[src/rtl/acc_drain.sv]
// rtl/acc_drain.sv - accumulator requantize, saturate and frame-ordered output FIFO
//
// Purpose: takes 22-bit signed accumulator sums, rounds and shifts them down,
// saturates to 8 bits (optionally with ReLU), and queues the results in a small
// FIFO with a per-entry frame-last marker. Once the last sum of a frame has been
// written, no new input is admitted until that last entry has drained.
//
// Ports:
//   clk         rising-edge clock
//   rst         synchronous active-high reset
//   din         signed 22-bit accumulator sum
//   din_valid   din holds a new sum
//   din_ready   block can accept din this cycle (registered state only)
//   dout        signed 8-bit requantized result (FIFO head, 0 when empty)
//   dout_valid  FIFO not empty
//   dout_ready  downstream accepts dout
//   dout_last   head entry is the final result of its frame
//   sat_flag    sticky: some accepted sum saturated

module acc_drain #(
    parameter int SHIFT = 6,
    parameter int RELU  = 1,
    parameter int DEPTH = 4,
    parameter int NOUT  = 8
) (
    input  logic        clk,
    input  logic        rst,
    input  logic [21:0] din,
    input  logic        din_valid,
    output logic        din_ready,
    output logic [7:0]  dout,
    output logic        dout_valid,
    input  logic        dout_ready,
    output logic        dout_last,
    output logic        sat_flag
);

    localparam int AW = (DEPTH > 1) ? $clog2(DEPTH) : 1;
    localparam int CW = AW + 1;
    localparam logic [22:0] RND = 23'(1) << (SHIFT - 1);

    typedef enum logic {
        FILL  = 1'b0,
        FLUSH = 1'b1
    } state_t;

    state_t             r_state;
    state_t             w_state_nxt;
    logic [7:0]         r_mem [DEPTH];
    logic [DEPTH-1:0]   r_last_bits;
    logic [AW-1:0]      r_wptr;
    logic [AW-1:0]      r_rptr;
    logic [CW-1:0]      r_count;
    logic [7:0]         r_frame;
    logic               r_sat;

    logic [22:0]        w_sum;
    logic signed [22:0] w_r;
    logic               w_hi;
    logic               w_lo;
    logic [7:0]         w_q;
    logic               w_push;
    logic               w_pop;
    logic               w_frame_end;

    // Round half up, then arithmetic shift; 23 bits cannot overflow on the add.
    assign w_sum = {din[21], din} + RND;
    assign w_r   = $signed(w_sum) >>> SHIFT;
    assign w_hi  = (w_r > 23'sd127);
    assign w_lo  = (w_r < -23'sd128);

    // ReLU clamping of an in-range negative value is not a saturation event.
    always_comb begin
        w_q = w_r[7:0];
        if (w_hi) begin
            w_q = 8'h7f;
        end else if ((RELU != 0) && w_r[22]) begin
            w_q = 8'h00;
        end else if (w_lo) begin
            w_q = 8'h80;
        end
    end

    assign din_ready   = (r_state == FILL) && (r_count < CW'(DEPTH));
    assign dout_valid  = (r_count != '0);
    // Gate with valid so stale FIFO contents never show after reset.
    assign dout        = dout_valid ? r_mem[r_rptr] : 8'h00;
    assign dout_last   = dout_valid & r_last_bits[r_rptr];
    assign sat_flag    = r_sat;

    assign w_push      = din_valid & din_ready;
    assign w_pop       = dout_valid & dout_ready;
    assign w_frame_end = (r_frame == 8'(NOUT - 1));

    always_comb begin
        w_state_nxt = r_state;
        case (r_state)
            FILL:    if (w_push && w_frame_end) w_state_nxt = FLUSH;
            FLUSH:   if (w_pop && r_last_bits[r_rptr]) w_state_nxt = FILL;
            default: w_state_nxt = FILL;
        endcase
    end

    always_ff @(posedge clk) begin
        if (rst) begin
            r_state <= FILL;
            r_wptr  <= '0;
            r_rptr  <= '0;
            r_count <= '0;
            r_frame <= '0;
            r_sat   <= 1'b0;
        end else begin
            r_state <= w_state_nxt;
            if (w_push) begin
                r_wptr  <= r_wptr + 1'b1;
                r_frame <= w_frame_end ? 8'd0 : r_frame + 8'd1;
                if (w_hi || w_lo) r_sat <= 1'b1;
            end
            if (w_pop) r_rptr <= r_rptr + 1'b1;
            case ({w_push, w_pop})
                2'b10:   r_count <= r_count + 1'b1;
                2'b01:   r_count <= r_count - 1'b1;
                default: r_count <= r_count;
            endcase
        end
    end

    // Storage is not reset: entries are invisible until written.
    always_ff @(posedge clk) begin
        if (w_push) begin
            r_mem[r_wptr]       <= w_q;
            r_last_bits[r_wptr] <= w_frame_end;
        end
    end

endmodule
[config.mk]
export PLATFORM = ihp-sg13g2
export DESIGN_NAME = acc_drain
export DESIGN_NICKNAME = d
export VERILOG_FILES = /design/src/rtl/acc_drain.sv
export SDC_FILE = /design/constraint.sdc
export NUM_CORES = 1
export LEC_CHECK = 0
export BUFFER_PORTS_ARGS = -buffer_cell sg13g2_buf_2
export CAP_MARGIN = 20
export CELL_PAD_IN_SITES_DETAIL_PLACEMENT = 1
export CELL_PAD_IN_SITES_GLOBAL_PLACEMENT = 1
export CORE_MARGIN = 20
export CORE_UTILIZATION = 42
export DETAILED_ROUTE_END_ITERATION = 10
export PLACE_DENSITY_LB_ADDON = 0.12
export SLEW_MARGIN = 10
export SYNTH_ARGS = -nofsm -noshare
export SYNTH_HDL_FRONTEND = slang
export SYNTH_SLANG_ARGS = --single-unit
[constraint.sdc]
create_clock -name clk -period 1.3 [get_ports clk]
set_clock_uncertainty 0.15 [all_clocks]
set_input_delay 0.065 -clock clk [delete_from_list [all_inputs] [get_ports clk]]
set_output_delay 0.065 -clock clk [all_outputs]
set_load 0.01 [all_outputs]
==> impl_metrics.json, run 1 <==
{
  "final_period_utilization_pct": 93.40,
  "drt_pass1_iterations": 4,
  "power_density_mw_per_mm2": 710.1,
  "cts_root_buf": "sg13g2_buf_4",
  "timing.critical_path.from_type": "register",
  "clkTransAtPathRegs_ns": 0.05,
  "cp_data_arrival_time_ns": 1.00,
  "finalCriticalPeriod_ns": 1.214,
  "cts_buffer_depth": 2,
  "tapcell.inserted": 0,
  "place_area_mm2": 0.005499,
  "post-route-drc-count": 0,
  "ys_dominant_reg_cell": "sg13g2_dfrbpq_1",
  "initial_antenna_violation_count": 0,
  "dieHeight_um": 146.3,
  "max_slew_violation_count": 0,
  "share_of_layout_cells_above_drive_strength_1_pct": 17.86,
  "irDropWorstVdd_mv": 6.453,
  "cp.required_ns": 1.09,
  "first_pass_grt_wire_length_um": 13390,
  "maxCapViolCount": 0,
  "ys_seq_area_share_pct": 52.68,
  "max_freq_mhz": 823.6,
  "worst_hold_path_type": "input pin to register",
  "route.detailed.vias_per_inst": 5.374,
  "drt-initial-drc-count": 69,
  "routed-via-count": 1956,
  "groute.usage.overall_pct": 5.613,
  "p_leak_nw": 311.7,
  "post_synth_instance_area_mm2": 0.004743,
  "grt_pass1_vias": 2162,
  "finalWirelength_um": 8436,
  "placementRows": 27,
  "worstMarginPinSlew_ns": 0.2362,
  "area.growth.synth_to_final_pct": 20.47,
  "finish.utilization_pct": 52.77,
  "worstSkewPairLatency_ns": 0.24,
  "port_buffers": 31,
  "fanout_violations": 0,
  "htree_levels": 3,
  "rsz_0062_raised_after_global_routing": "true",
  "final.fill_count": 733,
  "global_route_overflow": 0,
  "run_status": "complete, no violations",
  "effective_utilization_at_floorplan_pct": 43.81,
  "yosysUniqueCellTypes": 36,
  "timing.critical_path.max_delay_family": "multiplexers",
  "num_io_pins": 38,
  "hold_viol": 0,
  "post_route_setup_tns_ns": 0,
  "postSynthRegisterBits": 51,
  "critPathMaxFanout": 7,
  "maximum_number_of_pins_on_one_net_before_global_route_repair": 9,
  "type_of_element_capturing_the_critical_path": "output port",
  "synth_warnings": 1,
  "synth_instances": 253,
  "tritoncts": "done",
  "postSynthAreaPerCell_um2": 18.75,
  "maxSlewHeadroom_pct": 90.58,
  "place.gp.congestion": 0.5099,
  "cts_buffers": 9,
  "timing.final.setup_violations": 0,
  "floorplan.core_area_mm2": 0.01083,
  "critical_path.max_stage_delay_ns": 0.26,
  "die_width_um": 146.3,
  "cp_num_buf_inv": 2,
  "final_cell_area_mm2": 0.005714,
  "path_cells": "buf_4, mux4_1, nor2b_1, buf_2",
  "detailed_route_wire_length_per_cell_um": 23.18,
  "critPathSlowestCell": "sg13g2_mux4_1",
  "setup.worst_path.class": "register to output port",
  "insertedDiodeCount": 0,
  "detail-route-antenna-nets": 0,
  "die-area_mm2": 0.02139,
  "design.final.nets": 387,
  "dp_hpwl_um": 6451,
  "clock-sinks": 51
}
-- synth_stat cells, types with 5 or more instances --
| master | count | area [µm²] |
|---|---|---|
| sg13g2_xnor2_1 | 9 | 130.6 |
| sg13g2_o21ai_1 | 33 | 299.4 |
| sg13g2_a21oi_1 | 8 | 72.58 |
| sg13g2_dfrbpq_1 | 51 | 2498 |
| sg13g2_nand3_1 | 6 | 54.43 |
| sg13g2_mux4_1 | 8 | 304.8 |
| sg13g2_inv_1 | 6 | 32.66 |
| sg13g2_nor3_2 | 8 | 130.6 |
| sg13g2_buf_1 | 6 | 43.55 |
| sg13g2_xor2_1 | 10 | 145.2 |
| sg13g2_nor2_1 | 16 | 116.1 |
| sg13g2_nand2_1 | 36 | 261.3 |
| sg13g2_nand2b_1 | 5 | 45.36 |
| sg13g2_nor2b_1 | 10 | 90.72 |
-- registers in the layout (all words and copies together), names as in the netlist, named ones only --
signal / flops
r_frame: 8
r_count: 3
r_wptr: 2
sat_flag: 1
r_last_bits: 4
r_state: 1
r_mem: 28
r_rptr: 2
-- layout make-up --
class	count	area, µm²	share of cell area, %
Clock inverter	5	27.22	0.4763
Tie cell	52	377.4	6.605
Inverter	6	32.66	0.5716
Timing Repair Buffer	59	569.7	9.971
Sequential cell	51	2498	43.73
Multi-Input combinational cell	182	2077	36.36
Clock buffer	9	130.6	2.286
-- through the flow --
stage	worst slack [ns]	total power, W	instances	hold slack [ns]
final	0.08585	0.004057	364	0.01397
after global routing	-0.01248	0.004235	364	0.01906
after CTS	0.01795	0.004089	364	0.01402
after detailed placement	-0.01847	0.003464	347	0.08077
after global placement	-0.005190	0.003431	347	0.07883
after floorplan	0.006259	0.003206	303	0.08945
-- where the power goes --
part           internal [W]  switching (W)
sequential          0.00255       0.000129
combinational      0.000421       0.000339
clock              0.000267       0.000354
total               0.00323       0.000822
-- worst reg2reg max path, delay by kind of cell, from the launching register on --
family                    cells  stage delay [ns]
xor gates and xnor gates      1             0.13
and+or+nand+nor               4             0.49
buffers and inverters         1             0.11
DFF                           1             0.20
-- final timing paths --
check                    from          end  slack [ns]  cells past startpoint
setup / recovery     register      dout[4]        0.09                      4
hold / removal        din[10]  r_mem[0][4]        0.01                      5
setup reg to reg   r_count[2]   r_frame[7]        0.09                      6
hold reg to reg   r_mem[2][1]  r_mem[2][1]        0.14                      2
-- cells in the final DEF, fill, tap and decap left out, types with 3 or more instances in the layout --
cell and instances:
sg13g2_nor3_2 8, sg13g2_mux2_1 4, sg13g2_dlygate4sd3_1 3, sg13g2_buf_2 34, sg13g2_inv_1 11, sg13g2_nand2_1 36, sg13g2_and4_1 3, sg13g2_xnor2_1 9
sg13g2_buf_4 14, sg13g2_nor2_1 16, sg13g2_nand2b_1 5, sg13g2_tiehi 51, sg13g2_buf_1 16, sg13g2_o21ai_1 33, sg13g2_and3_1 3, sg13g2_nand3_1 6
sg13g2_mux4_1 8, sg13g2_nor3_1 4, sg13g2_a21oi_1 8, sg13g2_nor2b_1 10, sg13g2_xor2_1 10, sg13g2_dfrbpq_1 51
-- cell families (layout without fill, tap and decap cells) --
family / after synthesis / in the layout / share of synthesized area, %
and+or+nand+nor: 105 / 105 / 20.62
muxes: 13 / 13 / 8.378
xor gates and xnor gates: 19 / 19 / 5.815
DFF: 51 / 51 / 52.68
AOI/OAI and AO/OA: 45 / 45 / 8.913
other: 2 / 52 / 0.3060
buffers and inverters: 18 / 79 / 3.290
-- per-layer routing --
metal / part of all wire (%) / wire length (µm) / GRT usage [%] / vias to the layer above
Metal5: 0 / 0 / 0 / -
Metal4: 0.40 / 34 / 0.08621 / 0
Metal3: 46 / 3904 / 9.202 / 8
Metal2: 53 / 4497 / 13.71 / 862
Metal1: - / - / - / 1086
-- timing repair --
action / in CTS / in global routing
setup buffers: 0 / 0
hold endpoints to repair: 11 / 0
resized for setup: 0 / 4
endpoints found under the setup margin: 0 / 13
hold buffers: 3 / 0
No activity file was read; power rests on OpenSTA's default activity.
==> run 2, diff against run 1 <==
BUFFER_PORTS_ARGS = default   (was -buffer_cell sg13g2_buf_2)
CORE_UTILIZATION = 45   (was 42)
DONT_BUFFER_PORTS = 1   (was default)
==> impl_metrics.json, run 2 (synthesized netlist as in run 1, its figures left out) <==
{
  "final_cell_mix": "51 x sg13g2_dfrbpq_1, 51 x sg13g2_tiehi, 36 x sg13g2_nand2_1",
  "finalWirelength_um": 8634,
  "drt-initial-drc-count": 70,
  "cp_data_arrival_time_ns": 1.23,
  "largest_register_ff_count": 28,
  "tritoncts": "done",
  "regArea_mm2": 0.002498,
  "placementRows": 26,
  "post-route-drc-count": 0,
  "final.fill_count": 657,
  "hold_viol": 0,
  "top_layer": "Metal4",
  "multi_input_comb_area_mm2": 0.002076,
  "irDropWorstVdd_mv": 6.452,
  "detailed_route_wire_length_per_cell_um": 24.95,
  "global_route_overflow": 0,
  "most_flops_register": "r_mem",
  "cp.required_ns": 1.26,
  "maxCapViolCount": 0,
  "detail-route-antenna-nets": 0,
  "routed-via-count": 1918,
  "num_io_pins": 38,
  "timing.final.setup_violations": 0,
  "route.detailed.vias_per_inst": 5.543,
  "htree_levels": 3,
  "worstSkewPairLatency_ns": 0.24,
  "post-place-ws_ns": 0.00006384,
  "floorplan.core_area_mm2": 0.01005,
  "fanout_violations": 0,
  "area.growth.synth_to_final_pct": 18.48,
  "die_width_um": 142.7,
  "metal3_wirelength_um": 4031,
  "maximum_number_of_pins_on_one_net_before_global_route_repair": 20,
  "max_slew_violation_count": 0,
  "type_of_element_capturing_the_critical_path": "register",
  "final_period_utilization_pct": 97.55,
  "post_route_setup_tns_ns": 0,
  "effective_utilization_at_floorplan_pct": 47.20,
  "grt_pass1_vias": 2087,
  "cts_buffers": 9,
  "share_of_layout_cells_above_drive_strength_1_pct": 9.827,
  "die-area_mm2": 0.02035,
  "power_density_mw_per_mm2": 709.6,
  "design.final.nets": 369,
  "insertedDiodeCount": 0,
  "first_pass_grt_wire_length_um": 13340,
  "timing.critical_path.from_type": "input pin",
  "groute.usage.overall_pct": 6.036,
  "p_leak_nw": 273.0,
  "maxSlewHeadroom_pct": 89.78,
  "dieHeight_um": 142.7,
  "finalCriticalPeriod_ns": 1.268,
  "dp_hpwl_um": 6062,
  "min_delay_path_depth": 4,
  "layout_setup_ws_ns": 0.03187,
  "top_regs": "r_mem: 28 flops, r_frame: 8 flops, r_last_bits: 4 flops",
  "max_freq_mhz": 788.6,
  "clkTransAtPathRegs_ns": 0.05,
  "tapcell.inserted": 0,
  "setup.worst_path.class": "input pin to register",
  "run_status": "complete, no violations",
  "r2r_cells": 7,
  "worstMarginPinSlew_ns": 0.2561,
  "port_buffers": 0,
  "critPathMaxFanout": 4,
  "route.layer.metal2.wl_um": 4542,
  "route.metal4.wl_um": 60,
  "drt_pass1_iterations": 4,
  "clock-sinks": 51,
  "hold_slack_ns": 0.008956,
  "initial_antenna_violation_count": 0,
  "cts_root_buf": "sg13g2_buf_4",
  "worst_hold_path_type": "input pin to register",
  "cts_buffer_depth": 2,
  "place.gp.congestion": 0.5424
}
==> run 2: changes by cell type in the layout (fill, tap and decap cells not counted) <==
cell	change
sg13g2_buf_2	-27
sg13g2_dlygate4sd3_1	+13
sg13g2_buf_4	-2
sg13g2_and4_1	+1
sg13g2_and4_2	-1
sg13g2_buf_1	-1
sg13g2_buf_8	-1
==> run 2: repair_timing <==
action / in CTS / in global routing
gates resized for setup: 1 / 3
endpoints found under the setup margin: 1 / 28
hold endpoints to repair: 42 / 0
cloned: 0 / 0
pin swaps: 0 / 1
setup buffers: 0 / 4
hold buffers: 16 / 0
==> run 2: per-stage QoR <==
stage	power [W]	util [%]	area [µm²]	std cells
floorplan	0.003206	-	5106	303
global placement	0.003334	51.14	5138	309
detailed placement	0.003361	51.14	5138	309
CTS	0.004011	55.33	5559	339
global route	0.004171	55.92	5619	346
finish	0.003988	55.92	5619	346
==> run 2: path summary, 6_finish.rpt <==
kind,slack (ns),from,endpoint
setup reg to reg,0.08,r_state,r_mem[0][1]
hold reg to reg,0.14,r_mem[2][5],r_mem[2][5]
setup / recovery,0.03,din[6],r_mem[2][0]
hold / removal,0.009,din_valid,r_wptr[1]
==> run 2: metal layers <==
layer	global-route usage, %	up-vias
Metal1	-	1049
Metal2	14.79	861
Metal3	9.912	8
Metal4	0	0
Metal5	0	-
==> run 2: area by class of cell <==
type / count / area share, %
Inverter: 6 / 0.5812
Clock inverter: 5 / 0.4843
Timing Repair Buffer: 41 / 8.492
Sequential cell: 51 / 44.46
Clock buffer: 9 / 2.325
Multi-Input combinational cell: 182 / 36.94
Tie cell: 52 / 6.716
==> run 2: worst max-delay path, cell delays in order <==
cell	delay, ns
sg13g2_dlygate4sd3_1	0.37
sg13g2_xor2_1	0.10
sg13g2_dlygate4sd3_1	0.39
sg13g2_nor3_2	0.19
sg13g2_o21ai_1	0.12
==> run 2: power breakdown <==
part	internal (W)	total, W	switching, W
sequential	0.00255	0.00267	0.000121
combinational	0.000378	0.000702	0.000325
clock	0.000267	0.000617	0.000350
total	0.00319	0.00399	0.000796
==> run 3, diff against run 2 <==
PLACE_DENSITY = 0.85   (was default)
PLACE_DENSITY_LB_ADDON = default   (was 0.12)
==> impl_metrics.json, run 3 (synthesized netlist as in run 1, its figures left out) <==
{
  "placementRows": 26,
  "maximum_number_of_pins_on_one_net_before_global_route_repair": 20,
  "route.layer.metal2.wl_um": 4825,
  "post-place-cells": 309,
  "detail-route-antenna-nets": 0,
  "initial_antenna_violation_count": 0,
  "rsz_0062_raised_after_global_routing": "false",
  "top_regs": "r_mem: 28 flops, r_frame: 8 flops, r_last_bits: 4 flops",
  "run_status": "complete, no violations",
  "critPathMaxFanout": 4,
  "finalWirelength_um": 8719,
  "dieHeight_um": 142.7,
  "timing.final.setup_violations": 0,
  "critPathSlowestCell": "sg13g2_dlygate4sd3_1",
  "num_io_pins": 38,
  "design.final.nets": 364,
  "critical_path.max_stage_delay_ns": 0.39,
  "htree_levels": 3,
  "worstMarginPinSlew_ns": 0.2469,
  "drt_pass1_iterations": 4,
  "fanout_violations": 0,
  "dp_hpwl_um": 6284,
  "p_leak_nw": 271.8,
  "irDropWorstVdd_mv": 5.281,
  "route.metal4.wl_um": 85,
  "layout_setup_ws_ns": 0.05881,
  "area.growth.synth_to_final_pct": 17.14,
  "insertedDiodeCount": 0,
  "hold_viol": 0,
  "share_of_layout_cells_above_drive_strength_1_pct": 9.677,
  "cts_buffer_depth": 2,
  "effective_utilization_at_floorplan_pct": 47.20,
  "post-place-ws_ns": -0.01508,
  "route.detailed.vias_per_inst": 5.639,
  "power_density_mw_per_mm2": 716.8,
  "cts_post_setup_buffers_inserted": 0,
  "cp_data_arrival_time_ns": 1.21,
  "cp.required_ns": 1.27,
  "layoutNonFillerInstCount": 341,
  "cts_root_buf": "sg13g2_buf_4",
  "final_cell_mix": "51 x sg13g2_dfrbpq_1, 51 x sg13g2_tiehi, 36 x sg13g2_nand2_1",
  "critPathMostFrequentCell": "sg13g2_dlygate4sd3_1",
  "routed-via-count": 1923,
  "post-route-drc-count": 0,
  "finalCriticalPeriod_ns": 1.241,
  "max_freq_mhz": 805.7,
  "worstSkewPairLatency_ns": 0.24,
  "type_of_element_capturing_the_critical_path": "register",
  "largest_register_ff_count": 28,
  "final_period_utilization_pct": 95.48,
  "die-area_mm2": 0.02035,
  "first_pass_grt_wire_length_um": 13680,
  "maxCapViolCount": 0,
  "clkTransAtPathRegs_ns": 0.05,
  "timing.critical_path.from_type": "input pin",
  "metal3_wirelength_um": 3808,
  "worst_hold_path_type": "input pin to register",
  "detailed_route_wire_length_per_cell_um": 25.57,
  "maxSlewHeadroom_pct": 90.15,
  "most_flops_register": "r_mem",
  "place.gp.congestion": 0.5259,
  "tritoncts": "done",
  "path_cells": "dlygate4sd3_1, xor2_1, dlygate4sd3_1, nor3_2, o21ai_1",
  "max_slew_violation_count": 0,
  "drt-initial-drc-count": 78,
  "port_buffers": 0,
  "die_width_um": 142.7,
  "setup.worst_path.class": "input pin to register",
  "groute.usage.overall_pct": 6.101,
  "floorplan.core_area_mm2": 0.01005,
  "grt_pass1_vias": 2077,
  "global_route_overflow": 0,
  "tapcell.inserted": 0,
  "clock-sinks": 51,
  "cts_buffers": 9
}
run 3: cell types whose count changed in the layout (fill, tap and decap cells not counted), sizes merged:
cell	before	now
buf	34	30
dlygate4sd3	16	15
run 3: critical path, delay by kind of cell:
kind                   cells  cell delay [ns]
AO/OA/AOI/OAI              1             0.11
buffers and inverters      2             0.76
AND/OR/NAND/NOR            1             0.18
XOR/XNOR                   1             0.10
run 3: timing repair:
action,4_1_cts,5_1_grt
hold buffers,15,0
pin swaps,0,2
endpoints found under the hold margin,40,0
setup endpoints to repair,1,17
cloned,0,0
gates resized for setup,1,3
run 3: final cells by class:
type | count | area [µm²]
clock inverters | 5 | 27.22
fillers | 678 | 4492
repair buffers | 36 | 411.9
inverters | 6 | 32.66
clock buffers | 9 | 130.6
tie cells | 52 | 377.4
multi-input cells | 182 | 2077
flip-flops and latches | 51 | 2498
run 3: final timing paths:
check | from | endpoint | slack (ns) | depth (start not counted)
setup / recovery | din[6] | r_mem[1][0] | 0.06 | 5
hold / removal | din_valid | r_wptr[1] | 0.01 | 4
setup reg to reg | r_state | r_mem[3][5] | 0.07 | 6
hold reg to reg | r_mem[3][1] | r_mem[3][1] | 0.14 | 2
run 3: layer usage:
metal / share of wire [%] / up-vias / GRT usage, %
Metal5: 0 / - / 0
Metal2: 55 / 860 / 15.82
Metal1: - / 1045 / -
Metal4: 0.97 / 0 / 0
Metal3: 44 / 18 / 9.364
run 3: stage by stage:
step / hold slack (ns) / TNS [ns] / util (%) / area, µm² / total power [W]
after global routing: 0.01590 / 0 / 55.29 / 5556 / 0.004143
after global placement: -0.02023 / 0 / 50.99 / 5124 / 0.003328
after CTS: 0.01113 / 0 / 55.02 / 5528 / 0.004004
after detailed placement: -0.02019 / -0.03692 / 50.99 / 5124 / 0.003365
after floorplan: 0.08945 / 0 / - / 5106 / 0.003206
final: 0.01439 / 0 / 55.29 / 5556 / 0.003982
run 3: where the power goes:
part	internal [W]	switching (W)
sequential	0.00255	0.000132
combinational	0.000368	0.000321
clock	0.000267	0.000348
